===== config.mk =====
export PLATFORM = ihp-sg13g2
export DESIGN_NAME = axi4_lite_periph_slave
export DESIGN_NICKNAME = d
export VERILOG_FILES = /design/src/rtl/axi4_lite_periph_slave.sv
export SDC_FILE = /design/constraint.sdc
export NUM_CORES = 1
export LEC_CHECK = 0
export BUFFER_PORTS_ARGS = -buffer_cell sg13g2_buf_2
export CORE_MARGIN = 20
export CORE_UTILIZATION = 51
export DETAILED_ROUTE_END_ITERATION = 10
export GPL_TIMING_DRIVEN = 0
export MAX_ROUTING_LAYER = Metal4
export PLACE_DENSITY = 0.85
export SLEW_MARGIN = 20
export SYNTH_ARGS = -nofsm -noshare
export SYNTH_HDL_FRONTEND = slang
export SYNTH_SLANG_ARGS = --single-unit
export TNS_END_PERCENT = 100

===== constraint.sdc =====
create_clock -name ACLK -period 2.5 [get_ports ACLK]
set_clock_uncertainty 0.05 [all_clocks]
set_input_delay 0.25 -clock ACLK [delete_from_list [all_inputs] [get_ports ACLK]]
set_output_delay 0.25 -clock ACLK [all_outputs]
set_load 0.05 [all_outputs]

===== src/rtl/axi4_lite_periph_slave.sv =====
// AXI4-Lite peripheral slave: LED, seven-segment, IRQ status/enable registers and display scan.
// Optional macro IRQ_SYNC_EN inserts a two-flop synchronizer ahead of the ext_irq_in edge detector.
module axi4_lite_periph_slave #(
    parameter int ADDR_WIDTH = 32,
    parameter int DATA_WIDTH = 32,
    parameter int SCAN_DIV   = 16
) (
    input  logic                    ACLK,
    input  logic                    ARESETn,
    input  logic [ADDR_WIDTH-1:0]   AWADDR,
    input  logic [2:0]              AWPROT,
    input  logic                    AWVALID,
    output logic                    AWREADY,
    input  logic [DATA_WIDTH-1:0]   WDATA,
    input  logic [DATA_WIDTH/8-1:0] WSTRB,
    input  logic                    WVALID,
    output logic                    WREADY,
    output logic [1:0]              BRESP,
    output logic                    BVALID,
    input  logic                    BREADY,
    input  logic [ADDR_WIDTH-1:0]   ARADDR,
    input  logic [2:0]              ARPROT,
    input  logic                    ARVALID,
    output logic                    ARREADY,
    output logic [DATA_WIDTH-1:0]   RDATA,
    output logic [1:0]              RRESP,
    output logic                    RVALID,
    input  logic                    RREADY,
    input  logic                    ext_irq_in,
    output logic [3:0]              leds,
    output logic [6:0]              seg_cathode,
    output logic [3:0]              seg_anode,
    output logic                    irq_out
);
    localparam int SCAN_W = $clog2(SCAN_DIV);

    typedef enum logic [1:0] {W_IDLE = 2'd0, W_ACC = 2'd1, W_RESP = 2'd2} w_state_t;
    typedef enum logic [1:0] {R_IDLE = 2'd0, R_ACC = 2'd1, R_DATA = 2'd2} r_state_t;

    w_state_t              w_state_q, w_state_d;
    r_state_t              r_state_q, r_state_d;
    logic [3:0]            led_q, led_d;
    logic [16:0]           seg_q, seg_d;
    logic                  irq_status_q, irq_status_d;
    logic                  irq_en_q, irq_en_d;
    logic [1:0]            bresp_q, bresp_d;
    logic [1:0]            rresp_q, rresp_d;
    logic [DATA_WIDTH-1:0] rdata_q, rdata_d;
    logic                  irq_prev_q, irq_prev_d;
    logic                  irq_out_q, irq_out_d;
    logic [SCAN_W-1:0]     scan_cnt_q, scan_cnt_d;
    logic [1:0]            digit_q, digit_d;
    logic [3:0]            anode_q, anode_d;
    logic [6:0]            cathode_q, cathode_d;
    logic                  wr_mapped_s, rd_mapped_s, w1c_s, irq_edge_in_s, irq_rise_s, scan_wrap_s;
    logic [DATA_WIDTH-1:0] rd_val_s;
    logic [3:0]            nibble_s;
    logic                  unused_s;

    // Only the four word offsets in the low nibble are decoded; any other set bit is unmapped.
    function automatic logic addr_mapped(input logic [ADDR_WIDTH-1:0] a);
        return (a[ADDR_WIDTH-1:4] == {(ADDR_WIDTH-4){1'b0}}) && (a[1:0] == 2'b00);
    endfunction

    function automatic logic [6:0] hex_to_seg(input logic [3:0] h);
        logic [6:0] s;
        case (h)
            4'h0: s = 7'b1000000;  4'h1: s = 7'b1111001;  4'h2: s = 7'b0100100;  4'h3: s = 7'b0110000;
            4'h4: s = 7'b0011001;  4'h5: s = 7'b0010010;  4'h6: s = 7'b0000010;  4'h7: s = 7'b1111000;
            4'h8: s = 7'b0000000;  4'h9: s = 7'b0010000;  4'hA: s = 7'b0001000;  4'hB: s = 7'b0000011;
            4'hC: s = 7'b1000110;  4'hD: s = 7'b0100001;  4'hE: s = 7'b0000110;  4'hF: s = 7'b0001110;
            default: s = 7'b1111111;
        endcase
        return s;
    endfunction

`ifdef IRQ_SYNC_EN
    logic [1:0] irq_sync_q, irq_sync_d;
    // Two-flop synchronizer for the asynchronous interrupt input.
    always_ff @(posedge ACLK or negedge ARESETn) begin
        if (!ARESETn) begin
            irq_sync_q <= 2'b00;
        end else begin
            irq_sync_q <= irq_sync_d;
        end
    end
    assign irq_sync_d    = {irq_sync_q[0], ext_irq_in};
    assign irq_edge_in_s = irq_sync_q[1];
`else
    assign irq_edge_in_s = ext_irq_in;
`endif

    // Write FSM, register updates and interrupt status.
    always_comb begin
        w_state_d    = w_state_q;
        led_d        = led_q;
        seg_d        = seg_q;
        irq_en_d     = irq_en_q;
        bresp_d      = bresp_q;
        w1c_s        = 1'b0;
        wr_mapped_s  = addr_mapped(AWADDR);
        case (w_state_q)
            W_IDLE: w_state_d = (AWVALID && WVALID) ? W_ACC : W_IDLE;
            W_ACC: begin
                w_state_d = W_RESP;
                bresp_d   = wr_mapped_s ? 2'b00 : 2'b10;
                if (wr_mapped_s) begin
                    case (AWADDR[3:2])
                        2'd0: led_d = WSTRB[0] ? WDATA[3:0] : led_q;
                        2'd1: seg_d = {WSTRB[2] ? WDATA[16]   : seg_q[16],
                                       WSTRB[1] ? WDATA[15:8] : seg_q[15:8],
                                       WSTRB[0] ? WDATA[7:0]  : seg_q[7:0]};
                        2'd2: w1c_s = WSTRB[0] & WDATA[0];
                        2'd3: irq_en_d = WSTRB[0] ? WDATA[0] : irq_en_q;
                        default: led_d = led_q;
                    endcase
                end else begin
                    led_d = led_q;
                end
            end
            W_RESP: w_state_d = BREADY ? W_IDLE : W_RESP;
            default: w_state_d = W_IDLE;
        endcase
        irq_prev_d   = irq_edge_in_s;
        irq_rise_s   = irq_edge_in_s & ~irq_prev_q;
        // A new edge takes priority over a clear landing in the same cycle.
        irq_status_d = irq_rise_s ? 1'b1 : (w1c_s ? 1'b0 : irq_status_q);
        irq_out_d    = irq_status_q & irq_en_q;
    end

    // Read FSM; RDATA is captured from the pre-update register values.
    always_comb begin
        r_state_d   = r_state_q;
        rdata_d     = rdata_q;
        rresp_d     = rresp_q;
        rd_mapped_s = addr_mapped(ARADDR);
        case (ARADDR[3:2])
            2'd0:    rd_val_s = {{(DATA_WIDTH-4){1'b0}}, led_q};
            2'd1:    rd_val_s = {{(DATA_WIDTH-17){1'b0}}, seg_q};
            2'd2:    rd_val_s = {{(DATA_WIDTH-1){1'b0}}, irq_status_q};
            2'd3:    rd_val_s = {{(DATA_WIDTH-1){1'b0}}, irq_en_q};
            default: rd_val_s = {DATA_WIDTH{1'b0}};
        endcase
        case (r_state_q)
            R_IDLE: r_state_d = ARVALID ? R_ACC : R_IDLE;
            R_ACC: begin
                r_state_d = R_DATA;
                rdata_d   = rd_mapped_s ? rd_val_s : {DATA_WIDTH{1'b0}};
                rresp_d   = rd_mapped_s ? 2'b00 : 2'b10;
            end
            R_DATA:  r_state_d = RREADY ? R_IDLE : R_DATA;
            default: r_state_d = R_IDLE;
        endcase
    end

    // Display scan: digit advances on counter wrap; blanking does not stop the scan.
    always_comb begin
        scan_wrap_s = (scan_cnt_q == SCAN_W'(SCAN_DIV - 1));
        scan_cnt_d  = scan_wrap_s ? {SCAN_W{1'b0}} : scan_cnt_q + SCAN_W'(1);
        digit_d     = scan_wrap_s ? digit_q + 2'd1 : digit_q;
        case (digit_q)
            2'd0:    nibble_s = seg_q[3:0];
            2'd1:    nibble_s = seg_q[7:4];
            2'd2:    nibble_s = seg_q[11:8];
            2'd3:    nibble_s = seg_q[15:12];
            default: nibble_s = 4'h0;
        endcase
        if (seg_q[16]) begin
            anode_d   = 4'b1111;
            cathode_d = 7'b1111111;
        end else begin
            anode_d   = ~(4'b0001 << digit_q);
            cathode_d = hex_to_seg(nibble_s);
        end
    end

    // State and register flops.
    always_ff @(posedge ACLK or negedge ARESETn) begin
        if (!ARESETn) begin
            w_state_q    <= W_IDLE;
            r_state_q    <= R_IDLE;
            led_q        <= 4'h0;
            seg_q        <= 17'h0;
            irq_status_q <= 1'b0;
            irq_en_q     <= 1'b0;
            bresp_q      <= 2'b00;
            rresp_q      <= 2'b00;
            rdata_q      <= {DATA_WIDTH{1'b0}};
            irq_prev_q   <= 1'b0;
            irq_out_q    <= 1'b0;
            scan_cnt_q   <= {SCAN_W{1'b0}};
            digit_q      <= 2'd0;
            anode_q      <= 4'b1110;
            cathode_q    <= 7'b1000000;
        end else begin
            w_state_q    <= w_state_d;
            r_state_q    <= r_state_d;
            led_q        <= led_d;
            seg_q        <= seg_d;
            irq_status_q <= irq_status_d;
            irq_en_q     <= irq_en_d;
            bresp_q      <= bresp_d;
            rresp_q      <= rresp_d;
            rdata_q      <= rdata_d;
            irq_prev_q   <= irq_prev_d;
            irq_out_q    <= irq_out_d;
            scan_cnt_q   <= scan_cnt_d;
            digit_q      <= digit_d;
            anode_q      <= anode_d;
            cathode_q    <= cathode_d;
        end
    end

    assign AWREADY     = (w_state_q == W_ACC);
    assign WREADY      = (w_state_q == W_ACC);
    assign BVALID      = (w_state_q == W_RESP);
    assign BRESP       = bresp_q;
    assign ARREADY     = (r_state_q == R_ACC);
    assign RVALID      = (r_state_q == R_DATA);
    assign RDATA       = rdata_q;
    assign RRESP       = rresp_q;
    assign leds        = led_q;
    assign seg_anode   = anode_q;
    assign seg_cathode = cathode_q;
    assign irq_out     = irq_out_q;
    assign unused_s    = ^{AWPROT, ARPROT, WDATA[DATA_WIDTH-1:17], WSTRB[DATA_WIDTH/8-1:3]};
endmodule

---- After elaboration in Yosys (flattened, before gate mapping) ----
Memories as Yosys holds them, arrays and structs flattened.
Cells that the tools add are included.
operators by class
  add/sub/neg operators ................... 2
  equality and inequality tests ........... 14
  shifts and indexed selects .............. 1
  multiplexer cells ....................... 19
  bitwise gates (word level) .............. 5
  reductions and logical operators ........ 18
operators with widths
  operator                                          number
  case mux 32 bit (4 select lines)                  1
  zero test 28 bit                                  2
  2-to-1 mux 32 bit                                 1
  AND reduction 4 bit                               5
  == test 2 bit (second input constant)             8
  case mux 4 bit (4 select lines)                   1
  zero test 2 bit                                   7
  case mux 2 bit (3 select lines)                   2
  == test 2 x 1 -> 1 bit (second input constant)    5
  2-to-1 mux 2 bit                                  4
  2-to-1 mux 4 bit                                  2
  2-to-1 mux 1 bit                                  7
  2-to-1 mux 7 bit                                  1
  adder 4 x 1 -> 4 bit (second input constant)      1
  == test 4 bit (second input constant)             1
  inverter 4 bit                                    1
  left shift 1 x 2 -> 4 bit (first input constant)  1
  bitwise AND 1 bit                                 3
  logical AND 1 bit                                 3
  adder 2 x 1 -> 2 bit (second input constant)      1
  nonzero test 2 bit                                1
  inverter 1 bit                                    1
word-level totals
  register bits ........................... 82
  memory bits (read-only) ................. 112
  bits of input ports ..................... 114
  logic and storage cells ................. 77
  memories kept ........................... 1
memory list
  memory           words  width  read ports  clocked after memory_dff  wr ports  RTL line  source
  (no name shown)  16     7      1           0                         0         67        case (h)

---- Longest topological paths before layout ----
Gate-level depths: netlist (run 1).
  depth after elaboration ................. 6
  gate-level depth with buffers ........... 7

---- Least setup slack after synthesis (run 1) ----
No wires, ideal clock.
  path type ............................... reg-to-reg
  start point ............................. register w_state_q[1]
  end point ............................... register led_q[0] (netlist: leds[0])
  data arrival time ....................... 1.168 ns
  path slack .............................. 1.161 ns
  cell stages (with the launch flop) ...... 7
  path buffers ............................ 0
  period minus slack after synthesis ...... 1.339 ns
  path through ............................ dfrbpq_1 nand2b_1 inv_1 nand3_1 nor3_2 nand3b_1 mux2_1
on the way
  longest elaborated chain between the ends .. 2
RTL lines
  what                           RTL line  source
  from (decl)                    40        w_state_t w_state_q, w_state_d;
  from (signal assigned)         196       w_state_q <= w_state_d;
  == test 2 x 1 -> 1 bit         --
  net AWREADY                    13        output logic AWREADY,
  AND reduction 4 bit (no line)  --
  to (signal assigned)           198       led_q <= led_d;
  to (decl)                      42        logic [3:0] led_q, led_d;
The timed path passes the listed nets, and every way through them passes these cells.
A chain may end at the register's enable or synchronous reset.

---- Worst setup path after layout (run 1) ----
  start point ............................. register r_state_q[1]
  end point ............................... register rdata_q[14] (netlist: RDATA[14])
on the way
  longest elaborated chain between the ends .. 1
RTL lines
  what                    RTL line  source
  from (decl)             41        r_state_t r_state_q, r_state_d;
  from (signal assigned)  197       r_state_q <= r_state_d;
  == test 2 x 1 -> 1 bit  144       case (r_state_q)
  to (signal assigned)    188       rdata_q <= {DATA_WIDTH{1'b0}};
  to (signal assigned)    204       rdata_q <= rdata_d;
  to (decl)               48        logic [DATA_WIDTH-1:0] rdata_q, rdata_d;
Every way passes these cells.

==> results of run 1 <==
## how the worst max path moves through the flow
stage	startpoint	end	slack [ns]	depth (start not counted)
floorplan	w_state_q[1]$_DFF_PN0_	leds[0]$_DFFE_PN0P_	1.16	6
global placement	ARADDR[0]	RDATA[8]$_DFFE_PN0P_	0.98	7
detailed placement	ARADDR[0]	RDATA[8]$_DFFE_PN0P_	0.78	8
CTS	r_state_q[1]$_DFF_PN0_	RDATA[14]$_DFFE_PN0P_	0.97	8
global route	r_state_q[1]$_DFF_PN0_	RDATA[14]$_DFFE_PN0P_	0.84	8
finish	r_state_q[1]$_DFF_PN0_	RDATA[14]$_DFFE_PN0P_	0.97	8
## cell usage in the layout, fill, tap and decap left out, types with 5 or more instances in the layout
| cell | n |
|---|---|
| nor4_1 | 10 |
| buf_2 | 136 |
| tielo | 17 |
| nand2_1 | 25 |
| buf_8 | 16 |
| inv_1 | 41 |
| nand3_1 | 9 |
| nor2_1 | 7 |
| a21oi_1 | 10 |
| dfrbpq_1 | 65 |
| nand4_1 | 6 |
| mux4_1 | 5 |
| nor2b_1 | 13 |
| buf_1 | 40 |
| nand2b_1 | 7 |
| mux2_1 | 23 |
| o21ai_1 | 19 |
## cells in the mapped netlist
master / instances
a21o_1: 1
a21oi_1: 10
a221oi_1: 1
a22oi_1: 2
and2_1: 4
and3_1: 1
buf_1: 22
buf_2: 5
dfrbpq_1: 65
inv_1: 26
mux2_1: 23
mux4_1: 5
nand2_1: 25
nand2b_1: 7
nand3_1: 9
nand3b_1: 2
nand4_1: 6
nor2_1: 7
nor2b_1: 13
nor3_1: 4
nor3_2: 2
nor4_1: 10
nor4_2: 4
o21ai_1: 19
or2_1: 2
tielo: 1
xnor2_1: 4
xor2_1: 2
## cell families (layout without fill, tap and decap cells)
| group | after synthesis | count (layout) |
|---|---|---|
| flip-flops | 65 | 65 |
| buffers and inverters | 53 | 236 |
| XOR/XNOR | 6 | 6 |
| multiplexers | 28 | 28 |
| AO/OA/AOI/OAI | 33 | 33 |
| AND/OR/NAND/NOR | 96 | 96 |
| other | 1 | 17 |
## state kept, by name (all words and copies together) (netlist names)
register and flops:
seg_cathode 7, leds 4, irq_out 1, irq_status_q 1
seg_anode 4, r_state_q 2, RDATA 17, scan_cnt_q 4
RRESP 1, irq_en_q 1, BRESP 1, w_state_q 2
irq_prev_q 1, digit_q 2, seg_q 17
## layout make-up
type,instances,area (µm²),share of cell area (%)
clock inverters,15,81.6,1.10
inverters,26,142,1.91
repair buffers,151,1350,18.3
clock buffers,17,392,5.29
flip-flops and latches,65,3180,43.0
multi-input cells,163,1930,26.0
plain buffers,27,205,2.77
tie cells,17,123,1.67
## power groups by stage
stage,clock [mW],combinational [mW],sequential [mW]
6_report,0.797,0.207,1.42
5_1_grt,0.850,0.220,1.42
4_1_cts,0.812,0.205,1.42
3_5_place_dp,0,0.203,1.43
3_3_place_gp,0,0.187,1.43
2_1_floorplan,0,0.102,1.43
## critical path: cells and delay by family, from the launching register on
family                 cells  cell delay [ns]
AND/OR/NAND/NOR            4             0.62
buffers and inverters      3             0.38
AO/OA/AOI/OAI              1             0.16
flip-flops                 1             0.18
## per-layer routing
metal | part of all wire [%] | wire length (µm)
Metal3 | 45 | 5770
Metal5 | 0 | 0
Metal2 | 54 | 6980
Metal4 | 1.3 | 173
## repair_timing
action / CTS / global route
setup endpoints to repair: 0 / 0
hold endpoints to repair: 2 / 0
hold buffers: 2 / 0
==> flow_summary_export.csv, run 1 <==
group,metric,value,unit
outcome,status,"finished with violations",
outcome,violations,"max-fanout violations",
final_layout,stdcell_area,7400,µm²
setup_path,startpoint_type,"register",
setup_path,slowest_delay,0.24,ns
sta,rsz0062_at_grt,"false",
detailed_routing,vias_per_cell,5.40,
pwr,power.total,2.42,mW
detailed_routing,drtIter0Drc,193,
job,maxCapViolCount,0,
global_routing,grt_pass1_wl,18900,µm
global_routing,antenna_found_initial,0,
setup_path,cp_slowest_cell,"nand3b_1",
sta,final_max_slew_viol_count,0,
global_routing,gr-usage-metal4,0,%
worst_hold_path,worstHoldEndpoint,"w_state_q[0]$_DFF_PN0_",
logic_synthesis,synthXorXnorAreaFrac,1.59,%
worst_hold_path,hold_path.class,"in -> reg",
final_layout,nets,582,
detailed_routing,routed_wl,12900,µm
pwr,switching_share,17.9,%
global_routing,track_usage,12.0,%
pwr,clkPwrFrac,32.9,%
final_layout,utilization,73.0,%
placement,numPlacedInstances,447,
sta,drv_fanout,1,
cts,clk_latency,0.33,ns
detailed_routing,vias,2599,
setup_path,cp-end-kind,"register",
global_routing,overflow,0,
logic_synthesis,ys_types,28,
floorplan,ios,171,
detailed_routing,firstDrtPassIters,4,
cts,cts_setup_buffers,0,
placement,gp_congestion,0.797,
sta,timing.final.crit_share,61.1,%
logic_synthesis,ys_ff_latch,65,
cts,cts_root_buf,"buf_4",
sta,max_freq,654,MHz
worst_hold_path,hold_depth,3,
cts,cts_max_path_buffers,2,
sta,final.min_clock_period,1.53,ns
placement,dp_hpwl,10800,µm
floorplan,start_util,53.9,%
global_routing,grtUsagemetal2,21.8,%
cts,cts_max_level,4,
floorplan,die_y,144,µm
final_layout,nFillCells,446,
final_layout,final_cells,481,
sta,relSlewSlack,89.5,%
final_layout,n_antenna_cell,0,
setup_path,path_max_fanout,8,
detailed_routing,antenna_left,0,
final_layout,drive_gt1_share,33.1,%
setup_path,cp.required,2.63,ns
logic_synthesis,syn_area,5460,µm²
pwr,p_int,1.99,mW
sta,report.final.hold_viol_count,0,
logic_synthesis,netlist.area_leader.share,58.3,%
logic_synthesis,synth_comb_area_leader,"simple AND/OR/NAND/NOR gates",
logic_synthesis,syn_avg_cell_area,19.4,µm²
sta,tns,0,ns
sta,whs,0.0256,ns
pwr,seqPwrFrac,58.5,%
logic_synthesis,synth_area_leaders,"dfrbpq_1 (58%), mux2_1 (7.6%), mux4_1 (3.5%)",
placement,place_ws,0.777,ns
logic_synthesis,synth_top_area_cell,"dfrbpq_1",
floorplan,chipWidth,144,µm
placement,port_buffers,131,
worst_hold_path,hold_start,"AWVALID",
floorplan,die-area,20600,µm²
logic_synthesis,synth_cells,282,
global_routing,top_usage_layer,"Metal2",
logic_synthesis,synth-simple-area-share,16.8,%
sta,finalSetupViolCount,0,
setup_path,arrival,1.66,ns
cts,cts.sinks,65,
global_routing,grt_max_degree,17,
cts,cts_resized,0,
setup_path,regToRegEndpoint,"RDATA[14]$_DFFE_PN0P_",
pwr,peakVddDrop,3.44,mV
cts,cts_tree,"built",
pwr,leakagePower,225,nW
detailed_routing,wl_per_cell,26.9,µm
cts,cts_buffers,17,
setup_path,reg2reg_from,"r_state_q[1]$_DFF_PN0_",
setup_path,reg2regPathDepth,8,
logic_synthesis,ys_warn_count,1,
placement,place_area,6900,µm²
pwr,p_comb_share,8.6,%
setup_path,crit_path_cell_trace,"nand2b_1 > inv_1 > nand3_1 > nor3_2 > nand3b_1 > buf_2 > buf_1 > o21ai_1",
pwr,switchingPower,0.434,mW
floorplan,core_area,10100,µm²
detailed_routing,drc_errors,0,
cts,clk_pin_slew,0.03,ns
floorplan,std_cell_rows,26,
global_routing,grt_pass1_vias,2722,
logic_synthesis,yosysSeqAreaShare,58.3,%
global_routing,metal3_usage,13.8,%
final_layout,area_growth,35.5,%
logic_synthesis,synth_compound_area_share,5.71,%
sta,tightest_slew,0.262,ns
sta,setup_slack,0.972,ns
setup_path,crit_type,"reg -> reg",
logic_synthesis,synthMuxAreaShare,11.1,%
setup_path,r2r_slack,0.97,ns
pwr,power_density,327,nW/µm²
floorplan,num_tap_cells,0,
No activity file was read; power rests on OpenSTA's default activity.
==> run 2, diff against run 1 <==
ABC_AREA = 1   (was not set)
CORE_UTILIZATION = 44   (was 51)
PLACE_DENSITY = 0.76   (was 0.85)
clock period = 1.3 ns   (was 2.5 ns; I/O delays follow)
==> run 2 against run 1 <==
  * The flow still finishes with violations (max-fanout violations)
  * Sequential power increased by 88%
  * Flip-flop and latch count unchanged
  * Count of clock-buffer cells in the layout unchanged
  * First-iteration DRC count decreased by 3.6%
  * Design area increased by 14%
  * Clock power increased by 96%
  * Power increased by 94%
  * Synthesized area increased by 9.8%
  * Critical path type unchanged
  * Critical endpoint is now seg_cathode[5]$_DFF_PN0_
  * Largest power group unchanged
  * Highest routed layer unchanged
==> flow_summary_export.csv, run 2 <==
group,metric,value,unit
floorplan,start_util,45.5,%
job,maxCapViolCount,0,
sta,whs,0.0194,ns
sta,rsz0062_at_grt,"true",
floorplan,num_tap_cells,0,
logic_synthesis,synth_area_leaders,"dfrbpq_1 (53%), nand2_1 (13%), nor2_1 (6.7%)",
cts,clk_latency,0.33,ns
detailed_routing,routed_wl,15200,µm
setup_path,regToRegEndpoint,"seg_cathode[5]$_DFF_PN0_",
setup_path,arrival,1.39,ns
setup_path,r2r_slack,0.07,ns
setup_path,crit_type,"reg -> reg",
cts,clk_pin_slew,0.03,ns
setup_path,reg2reg_from,"digit_q[1]$_DFFE_PN0P_",
sta,tightest_slew,0.251,ns
global_routing,track_usage,11.7,%
sta,finalSetupViolCount,0,
cts,cts_max_level,4,
final_layout,utilization,63.9,%
sta,final.min_clock_period,1.23,ns
final_layout,n_antenna_cell,0,
floorplan,core_area,13200,µm²
placement,gp_congestion,0.779,
setup_path,cp-end-kind,"register",
worst_hold_path,hold_path.class,"in -> reg",
setup_path,reg2regPathDepth,9,
logic_synthesis,netlist.area_leader.share,53.1,%
logic_synthesis,synth.cells.most_frequent,"nand2_1 (109), dfrbpq_1 (65), nor2_1 (55)",
sta,drv_fanout,1,
final_layout,area_growth,40.4,%
final_layout,drive_gt1_share,28.0,%
logic_synthesis,syn_area,6000,µm²
global_routing,grt_pass1_vias,3534,
detailed_routing,vias_per_cell,5.16,
floorplan,die-area,24600,µm²
floorplan,die_y,157,µm
floorplan,chipWidth,157,µm
detailed_routing,firstDrtPassIters,4,
detailed_routing,vias,3352,
logic_synthesis,synth_most_common_cell,"nand2_1",
final_layout,multiInputGateArea,2340,µm²
final_layout,final_common_cell,"buf_2",
floorplan,ios,171,
sta,report.final.hold_viol_count,0,
placement,dp_hpwl,11800,µm
final_layout,ff_latch_area,3190,µm²
logic_synthesis,ys.flop_type,"dfrbpq_1",
sta,tns,0,ns
global_routing,overflow,0,
logic_synthesis,ys_types,26,
detailed_routing,wl_per_cell,23.4,µm
pwr,power_density,558,nW/µm²
logic_synthesis,ys_warn_count,1,
logic_synthesis,synth_cells,419,
detailed_routing,drc_errors,0,
outcome,status,"finished with violations",
global_routing,antenna_found_initial,0,
floorplan,std_cell_rows,30,
logic_synthesis,yosysSeqAreaShare,53.1,%
final_layout,nets,750,
setup_path,startpoint_type,"register",
setup_path,path_max_fanout,8,
final_layout,nFillCells,708,
pwr,power.total,4.70,mW
setup_path,crit_path_end,"seg_cathode[5]$_DFF_PN0_",
cts,cts.sinks,65,
pwr,peakVddDrop,7.77,mV
logic_synthesis,synth_top_area_cell,"dfrbpq_1",
sta,timing.final.crit_share,94.5,%
placement,port_buffers,131,
logic_synthesis,syn_avg_cell_area,14.3,µm²
sta,relSlewSlack,90.0,%
global_routing,grt_pass1_wl,22800,µm
detailed_routing,antenna_left,0,
cts,cts_max_path_buffers,2,
cts,cts_root_buf,"buf_4",
outcome,violations,"max-fanout violations",
setup_path,cp.required,1.47,ns
cts,cts_buffers,17,
sta,final_max_slew_viol_count,0,
final_layout,mostFrequentLayoutCells,"buf_2 (136), nand2_1 (107), dfrbpq_1 (64)",
detailed_routing,drtIter0Drc,186,
pwr,leakagePower,350,nW
cts,cts_tree,"built",
sta,max_freq,814,MHz
logic_synthesis,ys_ff_latch,65,
setup_path,startpoint,"digit_q[1]$_DFFE_PN0P_",
global_routing,grt_max_degree,17,
## run 2: cell count changes after synthesis, moves of 6 or more
| cell | before | now |
|---|---|---|
| nand3_1 | 9 | 24 |
| nand4_1 | 6 | 12 |
| nand2_1 | 25 | 109 |
| nor2_2 | 0 | 6 |
| o21ai_1 | 19 | 30 |
| inv_1 | 26 | 48 |
| nor4_1 | 10 | 0 |
| nor2_1 | 7 | 55 |
| mux2_1 | 23 | 0 |
## run 2: through the flow
stage	instance area, µm²	setup slack [ns]	instances
global placement	7300	0.0520	566
detailed placement	7430	-0.220	584
global route	8420	-0.00511	649
finish	8420	0.0714	649
floorplan	6110	0.0712	435
CTS	8320	0.00170	642
## run 2: cell type report
cell class / instances / share of cell area (%)
Clock inverter: 15 / 0.970
Inverter: 50 / 3.36
Multi-Input combinational cell: 279 / 27.8
Buffer: 24 / 2.50
Sequential cell: 65 / 37.8
Clock buffer: 17 / 4.65
Timing Repair Buffer: 182 / 21.4
Tie cell: 17 / 1.47
## run 2: power by group
| group | internal (mW) | switching, mW |
|---|---|---|
| logic | 0.189 | 0.286 |
| clock network | 0.961 | 0.595 |
| registers | 2.65 | 0.0149 |
| total | 3.80 | 0.896 |
## run 2: metal layers
layer / wire length (µm) / global-route usage, % / part of all wire (%) / up-vias
Metal1: - / - / - / 1781
Metal2: 7530 / 20.0 / 50 / 1488
Metal4: 442 / 0.189 / 2.9 / 0
Metal3: 7220 / 14.1 / 48 / 83
Metal5: 0 / - / 0 / -
## run 2: kinds of logic (layout without fill, tap and decap cells)
group                  Yosys count  in the layout  share of synthesized area, %
AND/OR/NAND/NOR                237            237                          32.0
buffers and inverters           74            288                          8.17
flip-flops                      65             65                          53.1
AO/OA/AOI/OAI                   39             39                          5.90
XOR/XNOR                         3              3                         0.726
other                            1             17                         0.121
## run 2: worst max-delay path, stage by stage (launching register included)
cell and delay (ns):
dfrbpq_1 0.25, inv_1 0.09, nand2_2 0.09, o21ai_1 0.19, inv_1 0.06, nand2_1 0.08, nand2_1 0.09, nor2_1 0.11
nor2_1 0.05, nand2_1 0.05
## run 2: repair_timing
| action | CTS | global route |
|---|---|---|
| hold endpoints to repair | 28 | 0 |
| gates resized for setup | 3 | 13 |
| hold buffers | 24 | 0 |
| setup buffers | 2 | 7 |
| endpoints found under the setup margin | 12 | 28 |
| pin swaps | 1 | 4 |
## run 2: worst min path at each step
stage               slack, ns  cells past startpoint       start               endpoint
floorplan                0.11                      0  ext_irq_in   irq_prev_q$_DFF_PN0_
global placement         0.18                      1  ext_irq_in   irq_prev_q$_DFF_PN0_
detailed placement       0.18                      1  ext_irq_in   irq_prev_q$_DFF_PN0_
CTS                     0.009                      4    WSTRB[2]  seg_q[16]$_DFFE_PN0P_
global route            0.004                      4    WSTRB[2]  seg_q[16]$_DFFE_PN0P_
finish                   0.02                      4    WSTRB[2]  seg_q[16]$_DFFE_PN0P_
==> run 3, diff against run 2 <==
CORE_MARGIN = not set   (was 20)
SETUP_SLACK_MARGIN = 0.1   (was not set)
==> run 3 against run 2 <==
  * The run still ends with max-fanout violations unresolved
  * Combinational power rose by 8.6%
  * Non-clock buffer count up 16
  * Die area shrank 6.3%
  * Flip-flop and latch count unchanged
  * Critical endpoint is now seg_cathode[6]$_DFF_PN1_
  * Count of clock-buffer cells in the layout unchanged
==> flow_summary_export.csv, run 3 (same netlist as run 2, synthesis figures left out) <==
group,metric,value,unit
outcome,status,"finished with violations",
outcome,violations,"max-fanout violations",
cts,clk_pin_slew,0.03,ns
setup_path,cp_slowest_cell,"dfrbpq_2",
detailed_routing,routed_wl,14600,µm
sta,drv_fanout,1,
sta,final.min_clock_period,1.16,ns
final_layout,nFillCells,676,
pwr,power.total,4.74,mW
final_layout,final_common_cell,"buf_2",
sta,tightest_slew,0.262,ns
final_layout,final_cells,665,
pwr,power_density,548,nW/µm²
setup_path,cp-end-kind,"register",
final_layout,drive_gt1_share,30.2,%
setup_path,crit_buf_inv,2,
detailed_routing,routed.top_layer,"Metal4",
global_routing,grt_pass1_vias,3558,
setup_path,crit_type,"reg -> reg",
detailed_routing,vias_per_cell,5.10,
cts,cts_max_level,4,
floorplan,start_util,45.5,%
sta,finalSetupViolCount,0,
setup_path,cp.required,1.46,ns
setup_path,slowest_delay,0.21,ns
floorplan,ios,171,
global_routing,overflow,0,
sta,final_max_slew_viol_count,0,
pwr,peakVddDrop,6.65,mV
pwr,leakagePower,344,nW
detailed_routing,drc_errors,0,
setup_path,regToRegEndpoint,"seg_cathode[6]$_DFF_PN1_",
final_layout,n_antenna_cell,0,
final_layout,nets,766,
setup_path,cp_common_cell,"nor2_1",
worst_hold_path,hold_path.class,"in -> reg",
placement,dp_hpwl,11200,µm
sta,timing.final.crit_share,89.2,%
setup_path,startpoint,"digit_q[1]$_DFFE_PN0P_",
floorplan,die-area,23000,µm²
sta,rsz0062_at_grt,"true",
setup_path,reg2regPathDepth,8,
cts,cts_root_buf,"buf_4",
detailed_routing,wl_per_cell,21.9,µm
global_routing,antenna_found_initial,0,
job,maxCapViolCount,0,
final_layout,mostFrequentLayoutCells,"buf_2 (134), nand2_1 (101), dfrbpq_1 (62)",
sta,relSlewSlack,89.5,%
sta,max_freq,863,MHz
final_layout,stdcell_area,8640,µm²
cts,cts_buffers,17,
placement,place_area,7430,µm²
setup_path,crit_family,"simple AND/OR/NAND/NOR gates",
floorplan,chipWidth,152,µm
cts,cts_tree,"built",
setup_path,crit_path_cell_trace,"inv_1 > nand2_2 > o21ai_1 > nor2_1 > nor2_1 > inv_1 > o21ai_1 > nor2_1",
detailed_routing,firstDrtPassIters,4,
setup_path,reg2reg_from,"digit_q[1]$_DFFE_PN0P_",
global_routing,grt_pass1_wl,22500,µm
setup_path,path_max_fanout,6,
setup_path,crit_path_end,"seg_cathode[6]$_DFF_PN1_",
detailed_routing,vias,3389,
setup_path,r2r_slack,0.14,ns
placement,port_buffers,131,
placement,gp_congestion,0.754,
detailed_routing,drtIter0Drc,131,
sta,report.final.hold_viol_count,0,
final_layout,utilization,65.6,%
setup_path,cp.depth,8,
global_routing,grt_max_degree,17,
cts,clk_latency,0.33,ns
setup_path,startpoint_type,"register",
floorplan,std_cell_rows,30,
cts,cts_max_path_buffers,2,
floorplan,die_y,152,µm
cts,cts.sinks,65,
global_routing,track_usage,11.8,%
detailed_routing,antenna_left,0,
floorplan,num_tap_cells,0,
detailed_routing,wirelength_metal2,7280,µm
detailed_routing,wl_metal4,207,µm
setup_path,arrival,1.32,ns
detailed_routing,wl_metal3,7100,µm
floorplan,core_area,13200,µm²
placement,numPlacedInstances,584,
final_layout,area_growth,44.1,%
run 3: cell types whose count changed in the layout (fill, tap and decap cells not counted), moves of 3 or more:
cell,delta
nor2_1,-4
nand2_1,-6
buf_1,+15
nor2_2,+4
buf_8,+3
nand2_2,+6
run 3: per-stage QoR:
stage	TNS (ns)	hold WS [ns]	worst slack, ns
CTS	0	0.00687	0.102
global route	0	0.0175	0.0406
finish	0	0.0248	0.141
floorplan	0	0.112	0.0961
global placement	0	0.180	0.0661
detailed placement	-1.87	0.180	-0.171
run 3: what timing repair did:
item,4_1_cts,5_1_grt
setup buffers,3,23
pin swaps,3,9
setup endpoints to repair,33,31
resized for setup,12,29
hold buffers,23,0
endpoints found under the hold margin,28,0
run 3: final cells by class:
class / instances / area (µm²) / share of cell area, %
multi-input combinational: 279 / 2390 / 27.7
tie: 17 / 123 / 1.43
clock inverter: 15 / 81.6 / 0.945
timing repair buffer: 198 / 1970 / 22.7
clock buffer: 17 / 392 / 4.53
inverter: 50 / 290 / 3.36
buffer: 24 / 210 / 2.43
sequential: 65 / 3190 / 36.9
run 3: power breakdown:
| part | internal, mW | switching (mW) |
|---|---|---|
| clock | 0.961 | 0.590 |
| combinational | 0.218 | 0.297 |
| sequential | 2.65 | 0.0178 |
run 3: how the worst min path moves through the flow:
stage                    start               endpoint  slack, ns  cells after the start
detailed placement  ext_irq_in   irq_prev_q$_DFF_PN0_       0.18                      1
finish                WSTRB[2]  seg_q[16]$_DFFE_PN0P_       0.02                      4
floorplan           ext_irq_in   irq_prev_q$_DFF_PN0_       0.11                      0
global placement    ext_irq_in   irq_prev_q$_DFF_PN0_       0.18                      1
CTS                   WSTRB[1]   seg_q[8]$_DFFE_PN0P_      0.007                      4
global route          WSTRB[2]  seg_q[16]$_DFFE_PN0P_       0.02                      4
run 3: per-layer routing:
| metal | vias up | track usage [%] |
|---|---|---|
| Metal5 | - | - |
| Metal4 | 0 | 0 |
| Metal3 | 43 | 14.6 |
| Metal2 | 1524 | 19.8 |
| Metal1 | 1822 | - |
run 3: worst reg2reg max path, stage delays in order (launching register included):
cell and delay, ns:
dfrbpq_2 0.21, inv_1 0.07, nand2_2 0.09, o21ai_1 0.21, nor2_1 0.13, nor2_1 0.11, inv_1 0.05, o21ai_1 0.08
nor2_1 0.04
